File: config.mk
export PLATFORM = asap7
export DESIGN_NAME = button_gesture
export DESIGN_NICKNAME = d
export VERILOG_FILES = /design/src/rtl/button_pkg.sv /design/src/rtl/button_gesture.sv
export SDC_FILE = /design/constraint.sdc
export NUM_CORES = 1
export LEC_CHECK = 0
export BUFFER_PORTS_ARGS = -buffer_cell BUFx2_ASAP7_75t_R
export CORE_MARGIN = 1
export CORE_UTILIZATION = 25
export CORNER = TC
export DETAILED_ROUTE_END_ITERATION = 8
export HOLD_SLACK_MARGIN = 12.0
export PLACE_DENSITY = 0.45
export SLEW_MARGIN = 20
export SYNTH_ARGS = -nofsm -noshare
export SYNTH_HDL_FRONTEND = slang
export SYNTH_SLANG_ARGS = --single-unit
export TNS_END_PERCENT = 50
File: constraint.sdc
# times in ps, capacitances in fF
create_clock -name clk -period 425 [get_ports clk]
set_input_delay 63.75 -clock clk [delete_from_list [all_inputs] [get_ports clk]]
set_output_delay 63.75 -clock clk [all_outputs]
set_load 2 [all_outputs]
File: src/rtl/button_pkg.sv
// Shared definitions for the button front end: FSM state encoding and
// default tick counts for a 27 MHz system clock.
package button_pkg;

  localparam int unsigned LONG_TICKS_DEFAULT   = 27_000_000;
  localparam int unsigned GAP_TICKS_DEFAULT    = 8_100_000;
  localparam int unsigned REPEAT_TICKS_DEFAULT = 2_700_000;

  typedef enum logic [2:0] {
    ARM    = 3'd0,
    IDLE   = 3'd1,
    PRESS1 = 3'd2,
    WAIT2  = 3'd3,
    PRESS2 = 3'd4,
    LONG   = 3'd5
  } state_e;

  function automatic int unsigned max3(input int unsigned a,
                                       input int unsigned b,
                                       input int unsigned c);
    int unsigned m;
    m = (a > b) ? a : b;
    return (m > c) ? m : c;
  endfunction

endpackage

File: src/rtl/button_gesture.sv
// Classifies a debounced button level into click, double-click, long-press,
// auto-repeat and long-release single-cycle event pulses.
module button_gesture
  import button_pkg::*;
#(
  parameter int unsigned LONG_TICKS   = LONG_TICKS_DEFAULT,
  parameter int unsigned GAP_TICKS    = GAP_TICKS_DEFAULT,
  parameter int unsigned REPEAT_TICKS = REPEAT_TICKS_DEFAULT
) (
  input  logic clk,
  input  logic rst,
  input  logic btn,
  output logic click,
  output logic double_click,
  output logic long_press,
  output logic repeat_tick,
  output logic long_release,
  output logic busy
);

  localparam int unsigned CNT_W = $clog2(max3(LONG_TICKS, GAP_TICKS, REPEAT_TICKS) + 1);

  localparam logic [CNT_W-1:0] LONG_LIM = CNT_W'(LONG_TICKS - 1);
  localparam logic [CNT_W-1:0] GAP_LIM  = CNT_W'(GAP_TICKS - 1);
  localparam logic [CNT_W-1:0] REP_LIM  =
    (REPEAT_TICKS == 0) ? '0 : CNT_W'(REPEAT_TICKS - 1);

  state_e           state_q, state_d;
  logic [CNT_W-1:0] cnt_q, cnt_d;
  logic             clear;

  logic click_q, click_d;
  logic dbl_q, dbl_d;
  logic long_q, long_d;
  logic rep_q, rep_d;
  logic rel_q, rel_d;
  logic busy_q;

  always_comb begin
    state_d = state_q;
    clear   = 1'b0;
    click_d = 1'b0;
    dbl_d   = 1'b0;
    long_d  = 1'b0;
    rep_d   = 1'b0;
    rel_d   = 1'b0;

    case (state_q)
      // ARM waits for a release so a button held through reset stays silent.
      ARM: begin
        if (!btn) state_d = IDLE;
      end
      IDLE: begin
        if (btn) state_d = PRESS1;
      end
      PRESS1: begin
        if (!btn) begin
          state_d = WAIT2;
        end else if (cnt_q == LONG_LIM) begin
          long_d  = 1'b1;
          state_d = LONG;
        end
      end
      WAIT2: begin
        if (btn) begin
          state_d = PRESS2;
        end else if (cnt_q == GAP_LIM) begin
          click_d = 1'b1;
          state_d = IDLE;
        end
      end
      // A second press held long still reports the first press as a click.
      PRESS2: begin
        if (!btn) begin
          dbl_d   = 1'b1;
          state_d = IDLE;
        end else if (cnt_q == LONG_LIM) begin
          click_d = 1'b1;
          long_d  = 1'b1;
          state_d = LONG;
        end
      end
      LONG: begin
        if (!btn) begin
          rel_d   = 1'b1;
          state_d = IDLE;
        end else if ((REPEAT_TICKS != 0) && (cnt_q == REP_LIM)) begin
          rep_d = 1'b1;
          clear = 1'b1;
        end
      end
      default: state_d = ARM;
    endcase
  end

  // The counter only matters while timing a gesture, so it is parked at zero
  // in ARM and IDLE instead of free-running.
  always_comb begin
    if ((state_d != state_q) || clear || (state_q == ARM) || (state_q == IDLE)) begin
      cnt_d = '0;
    end else begin
      cnt_d = cnt_q + CNT_W'(1);
    end
  end

  always_ff @(posedge clk or posedge rst) begin
    if (rst) begin
      state_q <= ARM;
      cnt_q   <= '0;
      click_q <= 1'b0;
      dbl_q   <= 1'b0;
      long_q  <= 1'b0;
      rep_q   <= 1'b0;
      rel_q   <= 1'b0;
      busy_q  <= 1'b1;
    end else begin
      state_q <= state_d;
      cnt_q   <= cnt_d;
      click_q <= click_d;
      dbl_q   <= dbl_d;
      long_q  <= long_d;
      rep_q   <= rep_d;
      rel_q   <= rel_d;
      busy_q  <= (state_d != IDLE);
    end
  end

  assign click        = click_q;
  assign double_click = dbl_q;
  assign long_press   = long_q;
  assign repeat_tick  = rep_q;
  assign long_release = rel_q;
  assign busy         = busy_q;

endmodule

---- Yosys cells after proc, flatten, opt, wreduce, memory -nomap -nowiden ----
Index checks and enable logic that the tools add are counted.
word-level totals
  bits in registers ....................... 34
  bits of input ports ..................... 3
  output and inout bits ................... 6
  logic and storage cells ................. 46
operators by class
  add/subtract/negate cells ............... 1
  equality and inequality tests ........... 10
  reduce and logical (&&, ||, !) cells .... 6
  mux-type cells .......................... 21
operators by type and width
  cell                                                    count
  adder 25 x 1 -> 25 bit (second input constant)          1
  == test 25 x 22 -> 1 bit (second input constant)        1
  == test 25 x 23 -> 1 bit (second input constant)        1
  == test 25 bit (second input constant)                  1
  two-way mux 25 bit                                      1
  two-way mux 3 bit                                       7
  one-hot mux 3 bit (5 select lines)                      1
  two-way mux 1 bit                                       11
  == test 3 x 2 -> 1 bit (second input constant)          2
  == test 3 bit (second input constant)                   2
  OR reduction 2 bit                                      2
  == test 3 x 1 -> 1 bit (second input constant)          1
  logical NOT 3 bit                                       1
  logical OR 1 bit                                        3
  inequality test 3 x 1 -> 1 bit (second input constant)  1
  inequality test 3 bit                                   1
  one-hot mux 1 bit (2 select lines)                      1

---- Logic depth before layout (Yosys ltp) ----
  depth after elaboration ................. 9
  gate-level depth with buffers ........... 7
  mapped depth without buffers ............ 5

---- Worst setup path after synthesis ----
Ideal clock, no wire load.
  path kind ............................... flip-flop to flip-flop
  start ................................... register cnt_q[0]
  end ..................................... register cnt_q[21]
  path buffers ............................ 2
  cell stages (with the launch flop) ...... 8
  data required time ...................... 405.1 ps
  arrival ................................. 305.3 ps
  clock period less this slack ............ 325.1 ps
  slack ................................... 99.9 ps
  setup time .............................. 19.9 ps
  cells stage by stage .................... DFFASRHQNx1 OR4x1 BUFx2 OR3x1 BUFx2 OR4x1 XNOR2x2 AND3x2
on the way
  cells in the longest elaborated chain, start to end .. 9
  elaborated cells between the ends (all ways) .. 18
  those cells by class .................... add/sub (1); eq/ne (4); mux (10); reduce/logical (3)
ends and longest elaborated chain
  element                                                            RTL line                                                          source
  start, declared                                                    button_gesture.sv:29                                              logic [CNT_W-1:0] cnt_q, cnt_d;
  start signal, assigned                                             button_gesture.sv:118                                             cnt_q <= cnt_d;
  == test 25 bit / == test 25 x 23 -> 1 bit (equally long branches)  button_gesture.sv:59, button_gesture.sv:77, button_gesture.sv:67
  two-way mux 3 bit, on equally long branches                        button_gesture.sv:59, button_gesture.sv:77, button_gesture.sv:67
  two-way mux 3 bit, on equally long branches                        button_gesture.sv:57, button_gesture.sv:74, button_gesture.sv:65
  one-hot mux 3 bit (5 select lines)                                 button_gesture.sv:48                                              case (state_q)
  inequality test 3 bit                                              button_gesture.sv:99                                              if ((state_d != state_q) || clear || (state_q == ARM) || (state_q == IDLE)) begin
  logical OR 1 bit (3 in series)                                     button_gesture.sv:99
  two-way mux 25 bit *                                               button_gesture.sv:99
  via cnt_d[21]                                                      button_gesture.sv:29
Mark *: on every way through the listed nets, which the timed path passes. The rest lies on a longest branch.

---- Worst setup path after layout ----
  start ................................... register cnt_q[12]
  end ..................................... register cnt_q[19]
Same word-level chain as after synthesis.

==> flow_results.xml <==
<?xml version="1.0" encoding="UTF-8"?>
<metrics>
  <group name="power">
    <metric name="total_power" unit="uW">196</metric>
    <metric name="worst_ir_drop_vdd" unit="uV">2610</metric>
    <metric name="pwr_density_cell" unit="mW/mm^2">5960</metric>
    <metric name="p_leak" unit="nW">21.4</metric>
  </group>
  <group name="timing">
    <metric name="timing.clock.skew" unit="ps">3.53</metric>
    <metric name="setup_viol" unit="">0</metric>
    <metric name="timing.setup.tns" unit="ps">0</metric>
    <metric name="rsz0062_at_grt" unit="">no</metric>
    <metric name="worst_case_headroom_to_the_max_slew_limit" unit="%">49.9</metric>
    <metric name="max_freq" unit="MHz">2850</metric>
    <metric name="timing.final.crit_period" unit="ps">350</metric>
    <metric name="timing_worst_slew_pin_value" unit="ps">160</metric>
    <metric name="finalCritPeriodShare" unit="%">82.4</metric>
    <metric name="hold_viol" unit="">0</metric>
    <metric name="final.setup.worst_slack" unit="ps">74.7</metric>
    <metric name="slew_violations" unit="">0</metric>
  </group>
  <group name="global_routing">
    <metric name="grt_first_pass_wirelength" unit="um">887</metric>
    <metric name="globalRoute.totalOverflow" unit="">0</metric>
    <metric name="m3_layer_usage_reported_by_global_route" unit="%">7.95</metric>
    <metric name="grtUsagem4" unit="%">1.35</metric>
    <metric name="first_global_vias" unit="">1751</metric>
    <metric name="use_m2" unit="%">10.7</metric>
    <metric name="grt_start_max_net_pins" unit="">26</metric>
    <metric name="grtUsageTotal" unit="%">4.24</metric>
    <metric name="most_congested_layer_reported_by_global_routing" unit="">M2</metric>
  </group>
  <group name="detailed_routing">
    <metric name="drt_first_iter_violations" unit="">93</metric>
    <metric name="vias" unit="">1876</metric>
    <metric name="viasPerCell" unit="">5.96</metric>
    <metric name="final_routed_wirelength_across_all_metal_layers" unit="um">537</metric>
    <metric name="drc_errors" unit="">0</metric>
    <metric name="drtPass1Iterations" unit="">4</metric>
    <metric name="avgRoutedWirePerCell" unit="um">1.70</metric>
    <metric name="ant_nets" unit="">0</metric>
  </group>
  <group name="min_path">
    <metric name="worst_hold_path.num_cells" unit="">2</metric>
    <metric name="hold_path_class" unit="">in2reg</metric>
  </group>
  <group name="run">
    <metric name="timing.max_cap.violations" unit="">0</metric>
  </group>
  <group name="yosys">
    <metric name="synth-async-reset-ratio" unit="%">100</metric>
    <metric name="yosys_warns" unit="">1</metric>
    <metric name="synth.top_cells.by_count" unit="">34 x DFFASRHQNx1, 23 x INVx1, 20 x OR4x1</metric>
    <metric name="syn_area_per_cell" unit="um^2">0.145</metric>
    <metric name="synth_top_area_share" unit="%">45.2</metric>
    <metric name="synthesis.instances" unit="">196</metric>
    <metric name="synth_cell_types" unit="">29</metric>
    <metric name="synth.yosys.seq_area_share" unit="%">45.2</metric>
    <metric name="synth.cell_area" unit="um^2">28.5</metric>
    <metric name="synth_area_leaders" unit="">DFFASRHQNx1 45%, OR4x1 7.2%, XNOR2x2 5.1%</metric>
    <metric name="ys.flop_type" unit="">DFFASRHQNx1</metric>
    <metric name="yosys.cell_count.top_type" unit="">DFFASRHQNx1</metric>
    <metric name="ys_seq_elements" unit="">34</metric>
    <metric name="synth.largest_area_cell" unit="">DFFASRHQNx1</metric>
  </group>
  <group name="floorplanning">
    <metric name="core_area" unit="um^2">112</metric>
    <metric name="floorplan.io_pins" unit="">9</metric>
    <metric name="initial_utilization" unit="%">25.4</metric>
    <metric name="floorplan.die.width" unit="um">12.7</metric>
    <metric name="die_h" unit="um">12.7</metric>
    <metric name="rows" unit="">39</metric>
    <metric name="die_area" unit="um^2">161</metric>
  </group>
  <group name="clocking">
    <metric name="cts.clk_slew.worst_paths" unit="ps">21</metric>
    <metric name="htreeDepth" unit="">2</metric>
    <metric name="post_cts_hold_buffer_count" unit="">0</metric>
    <metric name="cts.repair_timing.setup_buffer_count" unit="">0</metric>
    <metric name="numClockSinks" unit="">34</metric>
    <metric name="clock-root-buffer" unit="">BUFx4</metric>
    <metric name="tritoncts_clock_tree" unit="">built</metric>
    <metric name="insertion_delay" unit="ps">55</metric>
    <metric name="cts_inserted_buffers" unit="">5</metric>
    <metric name="clockBufferDepth" unit="">2</metric>
    <metric name="resized_after_cts" unit="">0</metric>
  </group>
  <group name="setup_path">
    <metric name="end_kind" unit="">flop</metric>
    <metric name="type_of_the_worst_setup_path" unit="">reg2reg</metric>
    <metric name="critical_path.max_fanout" unit="">11</metric>
    <metric name="cp_data_arrival_time" unit="ps">400</metric>
    <metric name="cp-start-kind" unit="">flop</metric>
    <metric name="critPathRequiredTime" unit="ps">475</metric>
    <metric name="r2r.worst_path.cells" unit="">5</metric>
  </group>
  <group name="layout">
    <metric name="seq_area" unit="um^2">12.9</metric>
    <metric name="drive_gt1_share" unit="%">24.9</metric>
    <metric name="diodes" unit="">0</metric>
    <metric name="multi_input_comb_area" unit="um^2">13.8</metric>
    <metric name="finalNetCount" unit="">240</metric>
    <metric name="synthToLayoutAreaGrowth" unit="%">15.2</metric>
    <metric name="layout.core_utilization" unit="%">29.3</metric>
    <metric name="finalNonFillerCells" unit="">315</metric>
    <metric name="filler_cell_count" unit="">549</metric>
  </group>
  <group name="place">
    <metric name="globalplace.congestion" unit="">0.548</metric>
    <metric name="port_buffers" unit="">8</metric>
    <metric name="place.detailed.instances" unit="">308</metric>
    <metric name="dpl.hpwl" unit="um">405</metric>
    <metric name="pre_cts_ws" unit="ps">79.6</metric>
  </group>
  <group name="status">
    <metric name="run_status" unit="">completed</metric>
  </group>
</metrics>
-- final timing paths --
check	from	slack [ps]	endpoint
min reg2reg	cnt_q[3]$_DFF_PP0_	70	cnt_q[3]$_DFF_PP0_
max	cnt_q[12]$_DFF_PP0_	75	cnt_q[19]$_DFF_PP0_
min	btn	35	state_q[0]$_DFF_PP0_
max in group asynchronous	rst	287	cnt_q[20]$_DFF_PP0_
max reg2reg	cnt_q[12]$_DFF_PP0_	75	cnt_q[19]$_DFF_PP0_
min in group asynchronous	rst	42	long_release$_DFF_PP0_
-- flip-flops by register name, indices dropped and copies added (netlist names) --
| signal | cells |
|---|---|
| busy | 1 |
| click | 1 |
| cnt_q | 25 |
| double_click | 1 |
| long_press | 1 |
| long_release | 1 |
| repeat_tick | 1 |
| state_q | 3 |
-- layer usage --
layer | share of wire [%] | vias to the layer above | routed length, um
M7 | 0 | - | 0
M6 | 0 | 0 | 0
M5 | 1.1 | 0 | 6
M4 | 5.8 | 5 | 31
M3 | 48 | 65 | 257
M2 | 45 | 1069 | 241
M1 | - | 737 | -
-- critical path: stages (launching register included) --
cell	delay, ps
DFFASRHQNx1	86
OR4x1	62
OR5x1	52
OR5x1	50
AO221x1	58
AND4x2	34
-- power breakdown --
part	internal, mW	switching, mW
Combinational	0.0239	0.0380
Sequential	0.0666	0.0113
Clock	0.0259	0.0299
-- cells in the final DEF, fill, tap and decap left out, types with 9 or more instances in the layout --
cell,instances
TIEHIx1,34
OR3x1,9
DFFASRHQNx1,34
INVx1,23
AND2x2,15
OAI21x1,9
BUFx2,10
OR4x1,20
AND3x1,11
XNOR2x2,9
-- area by class of cell --
class	instances	area share, %
clock buffers	7	2.00
inverters	23	3.06
multi-input cells	129	41.9
flip-flops and latches	34	39.3
well taps	78	6.93
tie cells	34	4.53
repair buffers	10	2.31
-- logic make-up after synthesis --
logic type / synth area share, %
compound gates: 9.46
simple gates: 32.1
flops: 45.2
xor+xnor: 6.75
buf+inv: 6.34
other cells: 0.153
-- per-stage QoR --
stage / area, um^2 / hold slack (ps)
4_1_cts: 32.8 / 33.0
6_report: 32.8 / 34.7
3_3_place_gp: 32.2 / 70.4
3_5_place_dp: 32.2 / 70.8
5_1_grt: 32.8 / 33.2
2_1_floorplan: 29.9 / 68.6
Power figures use the tool's default switching activity.
